===== config.mk =====
export PLATFORM = asap7
export DESIGN_NAME = mem_port_arbiter
export DESIGN_NICKNAME = d
export VERILOG_FILES = /design/src/rtl/mem_port_arbiter.sv
export SDC_FILE = /design/constraint.sdc
export NUM_CORES = 1
export LEC_CHECK = 0
export BUFFER_PORTS_ARGS = -buffer_cell BUFx2_ASAP7_75t_R
export CAP_MARGIN = 20
export CELL_PAD_IN_SITES_DETAIL_PLACEMENT = 1
export CELL_PAD_IN_SITES_GLOBAL_PLACEMENT = 2
export CORE_MARGIN = 1
export CORE_UTILIZATION = 32
export CORNER = WC
export DETAILED_ROUTE_END_ITERATION = 7
export PLACE_DENSITY = 0.86
export SLEW_MARGIN = 20
export SYNTH_ARGS = -nofsm -noshare
export SYNTH_HDL_FRONTEND = slang
export SYNTH_SLANG_ARGS = --single-unit

===== constraint.sdc =====
# times in ps, capacitances in fF
create_clock -name clk -period 605 [get_ports clk]
set_clock_uncertainty 15 [all_clocks]
set_input_delay 60.5 -clock clk [delete_from_list [all_inputs] [get_ports clk]]
set_output_delay 60.5 -clock clk [all_outputs]
set_load 5 [all_outputs]

===== src/rtl/mem_port_arbiter.sv =====
// Arbiter sharing one memory port between a fetch and a data requester, one transaction in flight.
// Define ARB_ROUND_ROBIN_EN for round-robin tie breaking; otherwise data has fixed priority.
module mem_port_arbiter #(
    parameter int ADDR_W  = 32,
    parameter int DATA_W  = 32,
    parameter int MEM_LAT = 1
) (
    input  logic              clk,
    input  logic              rst_n,
    input  logic              if_req,
    input  logic [ADDR_W-1:0] if_addr,
    output logic              if_gnt,
    output logic              if_rvalid,
    output logic [DATA_W-1:0] if_rdata,
    input  logic              dm_req,
    input  logic [ADDR_W-1:0] dm_addr,
    input  logic [3:0]        dm_w_en,
    input  logic [DATA_W-1:0] dm_wdata,
    output logic              dm_gnt,
    output logic              dm_rvalid,
    output logic [DATA_W-1:0] dm_rdata,
    output logic              mem_req,
    output logic [ADDR_W-1:0] mem_addr,
    output logic [3:0]        mem_w_en,
    output logic [DATA_W-1:0] mem_wdata,
    input  logic [DATA_W-1:0] mem_rdata,
    output logic              busy
);
    typedef enum logic {IDLE = 1'b0, BUSY = 1'b1} state_t;
    localparam logic [2:0] LAT = 3'(MEM_LAT);

    state_t            state_q, state_d;
    logic [2:0]        cnt_q, cnt_d;
    logic              owner_q, owner_d;
    logic              is_read_q, is_read_d;
    logic [ADDR_W-1:0] mem_addr_q;
    logic [DATA_W-1:0] if_rdata_q, dm_rdata_q;
    logic              can_grant, dm_wins, complete;

`ifdef ARB_ROUND_ROBIN_EN
    // last_grant_q = 1 when data won the most recent grant
    logic last_grant_q;
    always_ff @(posedge clk or negedge rst_n) begin
        if (!rst_n)
            last_grant_q <= 1'b0;
        else if (if_gnt || dm_gnt)
            last_grant_q <= dm_gnt;
    end
    assign dm_wins = dm_req && (!if_req || !last_grant_q);
`else
    assign dm_wins = dm_req;
`endif

    // Grants are gated by rst_n so nothing is issued while reset is held.
    assign can_grant = (state_q == IDLE) && rst_n;
    assign complete  = (state_q == BUSY) && (cnt_q == 3'd1);

    always_ff @(posedge clk or negedge rst_n) begin
        if (!rst_n) begin
            state_q    <= IDLE;
            cnt_q      <= 3'd0;
            owner_q    <= 1'b0;
            is_read_q  <= 1'b0;
            mem_addr_q <= '0;
            if_rdata_q <= '0;
            dm_rdata_q <= '0;
        end else begin
            state_q    <= state_d;
            cnt_q      <= cnt_d;
            owner_q    <= owner_d;
            is_read_q  <= is_read_d;
            mem_addr_q <= mem_addr;
            if_rdata_q <= if_rdata;
            dm_rdata_q <= dm_rdata;
        end
    end

    always_comb begin
        state_d   = state_q;
        cnt_d     = cnt_q;
        owner_d   = owner_q;
        is_read_d = is_read_q;
        case (state_q)
            IDLE: begin
                if (if_gnt || dm_gnt) begin
                    state_d   = BUSY;
                    cnt_d     = LAT;
                    owner_d   = dm_gnt;
                    is_read_d = if_gnt || (dm_w_en == 4'b0000);
                end
            end
            BUSY: begin
                cnt_d = cnt_q - 3'd1;
                if (cnt_q <= 3'd1)
                    state_d = IDLE;
            end
            default: state_d = IDLE;
        endcase
    end

    always_comb begin
        dm_gnt    = can_grant && dm_wins;
        if_gnt    = can_grant && if_req && !dm_wins;
        mem_req   = if_gnt || dm_gnt;
        mem_addr  = mem_addr_q;
        mem_w_en  = 4'b0000;
        mem_wdata = '0;
        if (dm_gnt) begin
            mem_addr  = dm_addr;
            mem_w_en  = dm_w_en;
            mem_wdata = dm_wdata;
        end else if (if_gnt) begin
            mem_addr  = if_addr;
        end
        if_rvalid = complete && is_read_q && !owner_q;
        dm_rvalid = complete && is_read_q && owner_q;
        if_rdata  = if_rvalid ? mem_rdata : if_rdata_q;
        dm_rdata  = dm_rvalid ? mem_rdata : dm_rdata_q;
        busy      = (state_q == BUSY);
    end
endmodule

==> Yosys cells after proc, flatten, opt, wreduce, memory -nomap -nowiden <==
Cells that the tools add are included.
{ "word_totals": {"out_inout_bits": 138, "reg_bits": 102, "wordCells": 37} }
{ "op_classes": {"mux": 11, "n_addsub": 1, "n_reduce_logical": 14, "eq_ne": 2, "magnitude_cmp": 1, "bitwise": 1} }
{ "ops": {"columns": ["cell", "count"], "rows": [
  ["$mux W32", 5],
  ["$logic_and A1 B1 Y1", 8],
  ["$pmux W3 S2", 1],
  ["$logic_not A4 Y1", 1],
  ["$mux W4", 1],
  ["$eq A3 B1 Y1 const B", 1],
  ["$le A3 B1 Y1 const B", 1],
  ["$mux W3", 1],
  ["$sub A3 B1 Y3 const B", 1],
  ["$logic_not A1 Y1", 2],
  ["$logic_or A1 B1 Y1", 2],
  ["$mux W1", 2],
  ["$ne A2 B2 Y1 const B", 1],
  ["$pmux W1 S2", 1],
  ["$reduce_and A2 Y1", 1],
  ["$not A1 Y1", 1]
]} }

==> Logic depth before layout (Yosys ltp) <==
Gate-level depths: netlist (run 1).
{ "depth": {"depth_word": 7, "mapped_depth": 6} }

==> Least setup slack after synthesis (run 1) <==
Ideal clock, no wire load.
{ "synth_timing": {"kind": "reg2out", "start": "register state_q (netlist: busy)", "end": "output port dm_rdata[10]", "path_stages_with_launch": 7, "required_time_ps": 529.5, "t_arrival_ps": 391.3, "n_path_buf": 2, "slack_ps": 138.2, "cell_sequence": "DFFASRHQNx1 > OR2x2 > OR5x1 > BUFx6f > BUFx6f > NAND2x1 > OA21x2"} }
{ "synth_via": {"elab_chain_cells": 4} }
{ "synth_lines": {"columns": ["item", "line_no", "rtl"], "rows": [
  ["start: declaration", "32", "state_t state_q, state_d;"],
  ["start signal: assignment", "68", "state_q <= state_d;"],
  ["$logic_and A1 B1 Y1", "56", "assign complete = (state_q == BUSY) && (cnt_q == 3'd1);"],
  ["$logic_and A1 B1 Y1 (2 in a row)", "116", "dm_rvalid = complete && is_read_q && owner_q;"],
  ["$mux W32", "118", "dm_rdata = dm_rvalid ? mem_rdata : dm_rdata_q;"],
  ["end: declaration", "21", "output logic [DATA_W-1:0] dm_rdata,"]
]} }
No other way between the ends.

==> Worst setup path in the final report (run 1) <==
{ "layout_timing": {"start": "register state_q (netlist: busy)", "end": "output port if_rdata[15]"} }
{ "layout_via": {"elab_chain_cells": 4} }
{ "layout_lines": {"columns": ["item", "line_no", "rtl"], "rows": [
  ["$logic_and A1 B1 Y1", "56", null],
  ["$logic_and A1 B1 Y1 (2 in a row)", "115", "if_rvalid = complete && is_read_q && !owner_q;"],
  ["$mux W32", "117", "if_rdata = if_rvalid ? mem_rdata : if_rdata_q;"],
  ["end: declaration", "14", "output logic [DATA_W-1:0] if_rdata,"]
]} }
No other way between the ends.

==> key figures, run 1 <==
Setup path
  – Worst R2R Start: busy
  – Delay-heaviest family, CP: simple AND/OR/NAND/NOR gates
  – Bufs and invs on worst path: 2
  – R2R Path End: mem_addr_q[5]
  – Setup crit start kind: flop
  – R2R depth: 6
  – Worst EP arrival: 515 ps
  – Critical path required time: 530 ps
  – Worst path max stage delay: 104 ps
  – Worst Path Max Fanout: 15
  – Cells along the critical path: OR2x2 > OR5x2 > BUFx4 > OA21x2 > BUFx2
  – R2R Setup Slk: 176 ps
  – Crit. End Element: output port
  – Critical-path top delay cell: OR5x2
  – Worst setup path class: flop to output port

Synthesis
  – Synth top area cells: DFFASRHQNx1, OA21x2, NAND2x1, AO221x1, AND2x2
  – Post-synth top area cell: DFFASRHQNx1
  – Post-Synthesis Cells: 391
  – Library cells used by synthesis: 20
  – Yosys warns: 1
  – Avg Cell Area, Syn: 0.170 sq um
  – Seq cells post-synth: 102
  – Sequential fraction of the synthesis area: 58.1%
  – Post-Syn Area: 66.5 sq um
  – Share of the synthesized area in the top cell type: 58.1%

Detailed routing
  – ANT nets after route: 0
  – Detailed-route via count: 6103
  – Drt first-iter violations: 175
  – Initial DRT Pass Iterations: 4
  – Wire length on M3: 1.01 mm
  – WL M2: 764 microns
  – Final WL: 2.25 mm
  – Wire per inst: 2.22 microns
  – WL M4: 382 microns
  – Via density: 6.03
  – Drt drc: 0
  – Top Metal Used: M5

CTS
  – CTS H-tree depth: 3
  – Num CTS Buffers: 9
  – Maximum root-to-sink buffer count: 2
  – Clock root buffer: BUFx4
  – Clock Latency Late Sink: 97 ps
  – CTS tree: done
  – Clock Sinks: 102
  – Clock transition at path regs: 47 ps

Placement
  – Post-DP Area: 92.7 sq um
  – # port buffers: 273
  – Final HPWL DP: 1.57 mm
  – Final Wtd Congestion: 0.580

Floorplan
  – Starting Density: 32.4%
  – Die Span X: 16.4 microns
  – Die H: 16.4 microns
  – Die area: 270 sq um
  – I/O Pins: 274
  – Core ar.: 206 sq um
  – Row cnt: 53

Global route
  – First-pass GRT wire length: 3.27 mm
  – Number of global-route vias before repair: 6015
  – Global Route Usage Sum: 9.65%
  – Pin count of the biggest net entering global routing: 72
  – Global route overflow: 0

Layout
  – Fraction of layout cells with a size suffix above 1: 60.9%
  – Area of all placed cells without fillers: 106 sq um
  – Area grow syn2layout: 59.6%
  – # nets final: 1037
  – Ant diodes: 0

Worst hold path
  – Hold Path End: if_rdata_q[9]
  – Min-delay src: mem_rdata[9]
  – Hold depth: 3
  – Worst hold path class: input port to flop

Timing
  – Setup TNS: 0 ps
  – Hold violation total from the final report: 0
  – RSZ-0062 raised after global routing: yes
  – Worst slew margin: 26.7%
  – Worst-Margin Slew: 235 ps
  – F_max: 1690 MHz
  – Period minus WS final: 591 ps
  – Part of the cycle the worst path needs: 97.6%
  – Slew Viols, Final: 0
  – Final-report setup violation count: 0

Pwr
  – VDD IR-drop max: 0.00287 V
  – LEAKAGE: 1.07 uW
  – Power density over cell area: 9090 mW/mm^2
  – Tot Pwr: 966 uW

Flow run
  – Max-Cap Viols: 0

Run status
  – Status: complete, no violations
==> routing by layer <==
metal	vias to the layer above	track usage [%]
M7	-	0
M6	0	0
M5	0	2.57
M4	107	7.74
M3	521	17.9
M2	3241	19.7
M1	2234	-
==> state kept, by name (all words and copies together) (netlist names) <==
register / count
is_read_q: 1
owner_q: 1
mem_addr_q: 32
if_rdata_q: 32
cnt_q: 3
dm_rdata_q: 32
busy: 1
==> worst max-delay path by stage <==
stage                     startpoint           end  slack, ps  cells past startpoint
after global placement      cnt_q[0]  dm_rdata[16]         91                      6
after floorplan                 busy  dm_rdata[10]        138                      6
after global routing            busy  if_rdata[22]         -9                      6
after detailed placement    cnt_q[0]  dm_rdata[18]         73                      6
after CTS                   cnt_q[1]  if_rdata[15]          4                      6
final                           busy  if_rdata[15]         14                      5
==> cells in the final DEF, fill, tap and decap left out, drive strengths merged <==
cell and n:
AND2 37, AO21 4, CKINVDC 2, OR5 2
OA21 64, NAND2 67, OR4 1, AND4 1
OA211 1, TIEHI 102, DFFASRHQN 102, INV 14
NOR2 34, AOI21 1, XNOR2 1, BUF 437
AND3 3, OR2 1, AO221 32
==> worst reg2reg max path: stages (launching register included) <==
cell and delay [ps]:
DFFASRHQNx1 103, BUFx2 52, OA211x2 79, BUFx6f 52, NOR2x1 29, AO221x1 43, BUFx2 34
==> synthesized netlist by cell type <==
cell         instances
DFFASRHQNx1        102
NAND2x1             67
OA21x2              64
AND2x2              37
NOR2x1              34
AO221x1             32
BUFx2               23
INVx1                9
BUFx6f               6
AO21x1               4
AND3x1               3
OR5x1                2
AND4x1               1
AOI21x1              1
BUFx3                1
OA211x2              1
OR2x2                1
OR4x1                1
TIEHIx1              1
XNOR2x2              1
==> report_power, final <==
part | leakage (uW) | switching, uW | total [uW] | internal (uW)
Clock | 0.0261 | 56.3 | 83.2 | 26.9
Sequential | 0.254 | 36.5 | 310 | 273
Combinational | 0.792 | 329 | 573 | 243
==> area by class of cell <==
cell class,instances,area (sq um)
tie,102,4.46
timing repair buffer,428,32.6
tap,106,3.09
clock buffer,9,0.919
clock inverter,7,1.09
sequential,102,38.7
inverter,9,0.394
multi-input combinational,249,25.0
fill,1461,99.3
==> repair_timing <==
action | 4_1_cts | 5_1_grt
resized for setup | 6 | 25
pin swaps | 1 | 3
hold endpoints to repair | 98 | 39
setup endpoints to repair | 109 | 90
setup buffers | 1 | 7
gates cloned | 0 | 6
hold buffers | 102 | 25
==> per-stage QoR <==
step	util (%)	cells	hold slack, ps	worst slack [ps]
floorplan	-	492	17.3	138
global placement	45.1	855	49.6	91.3
detailed placement	45.1	855	49.6	73.1
CTS	49.8	974	0.00709	3.76
global route	51.7	1012	-0.630	-8.91
finish	51.7	1012	6.70	14.5
==> cell families after synthesis <==
family,count (synthesis),synth area share [%]
buffers and inverters,39,4.56
other,1,0.0657
DFF,102,58.1
AOI/OAI and AO/OA,102,17.7
and+or+nand+nor,146,19.3
xor gates and xnor gates,1,0.241
No activity file was read; power rests on OpenSTA's default activity.
==> inputs of run 2 (changes only) <==
- PLACE_DENSITY: 0.86 -> default
- PLACE_DENSITY_LB_ADDON: default -> 0.12
==> key figures, run 2 (synthesized netlist as in run 1, its figures left out) <==
CTS
  – Clock root buffer: BUFx4
  – Clock transition at path regs: 50 ps
  – Maximum root-to-sink buffer count: 2
  – Clock Sinks: 102
  – Num CTS Buffers: 9
  – CTS tree: done
  – Clock Latency Late Sink: 98 ps
  – CTS H-tree depth: 3

Layout
  – Commonest non-fill, non-tap cell in the layout: BUFx2
  – Fraction of layout cells with a size suffix above 1: 60.0%
  – Ant diodes: 0
  – Multi-input combinational cell area: 24.8 sq um
  – Seq. cell area: 38.7 sq um
  – # nets final: 1024
  – Finished Layout Cells: 999
  – Filler cells: 1469
  – Largest regs: dm_rdata_q: 32 flops, if_rdata_q: 32 flops, mem_addr_q: 32 flops
  – Area grow syn2layout: 56.7%
  – Most frequent cells in the layout: BUFx2, DFFASRHQNx1, TIEHIx1

Setup path
  – Worst EP arrival: 507 ps
  – Setup crit start kind: flop
  – Critical path required time: 530 ps
  – Critical-path top delay cell: DFFASRHQNx1
  – Worst Path Max Fanout: 41
  – Crit. End Element: output port
  – Worst path max stage delay: 100 ps
  – R2R depth: 6
  – Cells along the critical path: OR2x2 > OR5x1 > BUFx10 > NAND2x1 > OA21x2 > BUFx2
  – Worst setup path class: flop to output port

Timing
  – Setup TNS: 0 ps
  – Worst-Margin Slew: 184 ps
  – Part of the cycle the worst path needs: 96.2%
  – Slew Viols, Final: 0
  – Period minus WS final: 582 ps
  – F_max: 1720 MHz
  – Hold violation total from the final report: 0
  – Setup ws final: 22.7 ps
  – RSZ-0062 raised after global routing: yes
  – Worst slew margin: 42.6%
  – Final-report setup violation count: 0

Pwr
  – Tot Pwr: 952 uW
  – Power density over cell area: 9130 mW/mm^2
  – LEAKAGE: 1.03 uW
  – VDD IR-drop max: 0.00232 V

Worst hold path
  – Worst hold path class: input port to async pin

Floorplan
  – I/O Pins: 274
  – Die H: 16.4 microns
  – Core ar.: 206 sq um
  – Die Span X: 16.4 microns
  – Starting Density: 32.4%
  – Row cnt: 53
  – Die area: 270 sq um

Global route
  – Global route overflow: 0
  – Global Route Usage Sum: 9.11%
  – Pin count of the biggest net entering global routing: 61
  – First-pass GRT wire length: 3.09 mm
  – Number of global-route vias before repair: 6035

Detailed routing
  – Via density: 5.88
  – Final WL: 2.03 mm
  – ANT nets after route: 0
  – Detailed-route via count: 5871
  – Wire per inst: 2.03 microns
  – Initial DRT Pass Iterations: 4
  – Drt drc: 0
  – Drt first-iter violations: 236

Placement
  – Final HPWL DP: 1.51 mm
  – # port buffers: 273
  – Final Wtd Congestion: 0.579
  – Cell count after placement: 852
  – Pre-CTS setup slack: 69.2 ps

Run status
  – Status: complete, no violations

Flow run
  – Max-Cap Viols: 0
run 2: per-layer routing:
metal / GRT usage [%] / part of all wire (%) / up-vias / wire [microns]
M2: 18.0 / 34 / 3125 / 688
M3: 17.4 / 46 / 398 / 928
M1: - / - / 2208 / -
M6: 0 / 0 / 0 / 0
M4: 6.32 / 14 / 140 / 278
M5: 3.55 / 6.5 / 0 / 131
M7: 0 / 0 / - / 0
run 2: power breakdown:
part           leakage (uW)  internal [uW]  switching, uW
logic                 0.749            231            321
registers             0.254            273           35.3
clock network        0.0309           35.0           55.3
run 2: cell type report:
cell class	count	share of cell area, %
clock buffers	11	1.24
clock inverters	5	0.475
inverters	9	0.377
multi-input cells	249	23.8
flip-flops and latches	102	37.1
well taps	106	2.96
tie cells	102	4.28
repair buffers	415	29.8
run 2: critical path: cells and delay by family, from the launching register on:
kind | cells | cell delay, ps
AO/OA/AOI/OAI | 1 | 38
flip-flops | 1 | 100
buffers and inverters | 2 | 104
AND/OR/NAND/NOR | 3 | 159
run 2: timing repair:
action | in CTS | in global routing
setup buffers | 1 | 0
endpoints found under the hold margin | 105 | 31
gates resized for setup | 11 | 11
hold buffers | 110 | 18
endpoints found under the setup margin | 103 | 77
run 2: final timing paths:
kind	from	end	slack, ps
worst min-delay path	rst_n	if_rdata_q[26]	5
worst max register to register	busy	mem_addr_q[25]	178
min in group clk	mem_rdata[12]	dm_rdata_q[12]	7
max in group asynchronous	rst_n	dm_rdata_q[21]	280
worst min register to register	owner_q	owner_q	76
worst max-delay path	busy	if_rdata[20]	23
run 2: through the flow:
step | instance area (sq um) | util [%] | hold slack, ps
final | 104 | 50.7 | 5.40
after global routing | 104 | 50.7 | 0.333
after CTS | 102 | 49.8 | 0.264
after detailed placement | 92.4 | 44.9 | 60.3
after global placement | 92.4 | 44.9 | 60.4
after floorplan | 71.0 | - | 17.3
==> inputs of run 3 (changes only) <==
- HOLD_SLACK_MARGIN: default -> 12.0
==> key figures, run 3 (synthesized netlist as in run 1, its figures left out) <==
Placement
  – # port buffers: 273
  – Final Wtd Congestion: 0.579
  – Pre-CTS setup slack: 69.2 ps
  – Post-DP Area: 92.4 sq um
  – Final HPWL DP: 1.51 mm

Global route
  – Global route overflow: 0
  – Global Route Usage Sum: 9.59%
  – Number of global-route vias before repair: 6365
  – Pin count of the biggest net entering global routing: 61
  – First-pass GRT wire length: 3.26 mm

Timing
  – Final-report setup violation count: 0
  – Worst-Margin Slew: 193 ps
  – Worst slew margin: 39.7%
  – Part of the cycle the worst path needs: 96.5%
  – F_max: 1710 MHz
  – Hold violation total from the final report: 0
  – Period minus WS final: 584 ps
  – Slew Viols, Final: 0
  – Setup ws final: 21.0 ps
  – RSZ-0062 raised after global routing: yes

Layout
  – # nets final: 1093
  – Largest regs: dm_rdata_q: 32 flops, if_rdata_q: 32 flops, mem_addr_q: 32 flops
  – Filler cells: 1532
  – Area grow syn2layout: 64.4%
  – Area of all placed cells without fillers: 109 sq um
  – Most frequent cells in the layout: BUFx2, DFFASRHQNx1, TIEHIx1
  – Post-Route Utilization: 53.2%
  – Commonest non-fill, non-tap cell in the layout: BUFx2
  – Ant diodes: 0
  – Fraction of layout cells with a size suffix above 1: 62.9%

Setup path
  – R2R Setup Slk: 176 ps
  – Worst Path Max Fanout: 35
  – Cells along the critical path: OR2x2 > OR5x1 > BUFx6f > NAND2x1 > OA21x2 > BUFx2
  – Critical path required time: 530 ps
  – Bufs and invs on worst path: 2
  – Setup crit start kind: flop
  – Worst R2R Start: busy
  – Critical-path top delay cell: DFFASRHQNx1
  – R2R Path End: mem_addr_q[25]
  – R2R depth: 6
  – Delay-heaviest family, CP: simple AND/OR/NAND/NOR gates
  – Crit. End Element: output port
  – Worst EP arrival: 508 ps
  – Worst setup path class: flop to output port
  – Worst path max stage delay: 100 ps

Worst hold path
  – Min-delay src: mem_rdata[25]
  – Hold depth: 4
  – Worst hold path class: input port to flop
  – Hold Path End: if_rdata_q[25]

Detailed routing
  – Detailed-route via count: 6186
  – ANT nets after route: 0
  – Top Metal Used: M5
  – Wire per inst: 2.03 microns
  – Drt drc: 0
  – Drt first-iter violations: 207
  – Final WL: 2.17 mm
  – Initial DRT Pass Iterations: 4
  – WL M4: 287 microns
  – WL M2: 715 microns
  – Via density: 5.79
  – Wire length on M3: 1.04 mm

CTS
  – CTS tree: done
  – Clock Sinks: 102
  – Clock transition at path regs: 49 ps
  – Clock Latency Late Sink: 98 ps
  – Num CTS Buffers: 9
  – Clock root buffer: BUFx4
  – CTS H-tree depth: 3
  – Maximum root-to-sink buffer count: 2

Floorplan
  – Row cnt: 53
  – Die Span X: 16.4 microns
  – I/O Pins: 274
  – Starting Density: 32.4%
  – Die H: 16.4 microns
  – Core ar.: 206 sq um
  – Die area: 270 sq um

Run status
  – Status: complete, no violations

Pwr
  – Power density over cell area: 8780 mW/mm^2
  – VDD IR-drop max: 0.00233 V
  – LEAKAGE: 1.10 uW

Flow run
  – Max-Cap Viols: 0
[run 3: changes by cell type in the layout (fill, tap and decap cells not counted)]
| cell | delta |
|---|---|
| BUFx6f | -1 |
| BUFx10 | +1 |
| BUFx2 | +69 |
[run 3: layer usage]
metal	GRT usage [%]	vias up
M1	-	2346
M6	0	0
M4	5.98	144
M3	19.0	430
M2	18.5	3266
M7	0	-
M5	3.92	0
[run 3: worst register-to-register path, stage delays in order, from the launching register on]
cell	delay, ps
DFFASRHQNx1	100
BUFx2	50
OA211x2	62
BUFx6f	56
NOR2x1	41
AO221x1	45
BUFx2	33
[run 3: metrics by stage]
step	hold WS (ps)	total power (uW)	TNS (ps)	cells
floorplan	17.3	692	0	492
global placement	60.4	831	0	852
detailed placement	60.3	835	0	852
CTS	5.93	961	0	1044
global route	22.2	994	-1.44	1068
finish	28.9	961	0	1068
[run 3: area by class of cell]
type | count | area [sq um] | share of cell area, %
Clock buffer | 11 | 1.30 | 1.19
Clock inverter | 5 | 0.496 | 0.453
Timing Repair Buffer | 484 | 36.2 | 33.1
Inverter | 9 | 0.394 | 0.360
Sequential cell | 102 | 38.7 | 35.3
Tie cell | 102 | 4.46 | 4.08
Multi-Input combinational cell | 249 | 24.8 | 22.7
Tap cell | 106 | 3.09 | 2.83
[run 3: worst max-delay path by stage]
stage	startpoint	end	slack, ps	depth (start not counted)
finish	busy	dm_rdata[25]	21	6
global route	busy	dm_rdata[29]	-0.9	6
CTS	busy	dm_rdata[26]	3	6
detailed placement	cnt_q[0]	dm_rdata[13]	69	6
global placement	cnt_q[0]	dm_rdata[5]	83	6
floorplan	busy	dm_rdata[10]	138	6
[run 3: report_power, final]
part / leakage (uW) / switching (uW) / total (uW) / internal [uW]
Sequential: 0.254 / 35.5 / 309 / 273
Clock: 0.0309 / 55.4 / 90.4 / 35.1
Combinational: 0.816 / 324 / 561 / 236
Total: 1.10 / 415 / 961 / 544
[run 3: timing repair]
action	CTS	global route
resized for setup	11	11
setup buffers	1	0
pin swaps	0	0
hold endpoints to repair	106	22
hold buffers	175	22
setup endpoints to repair	103	74
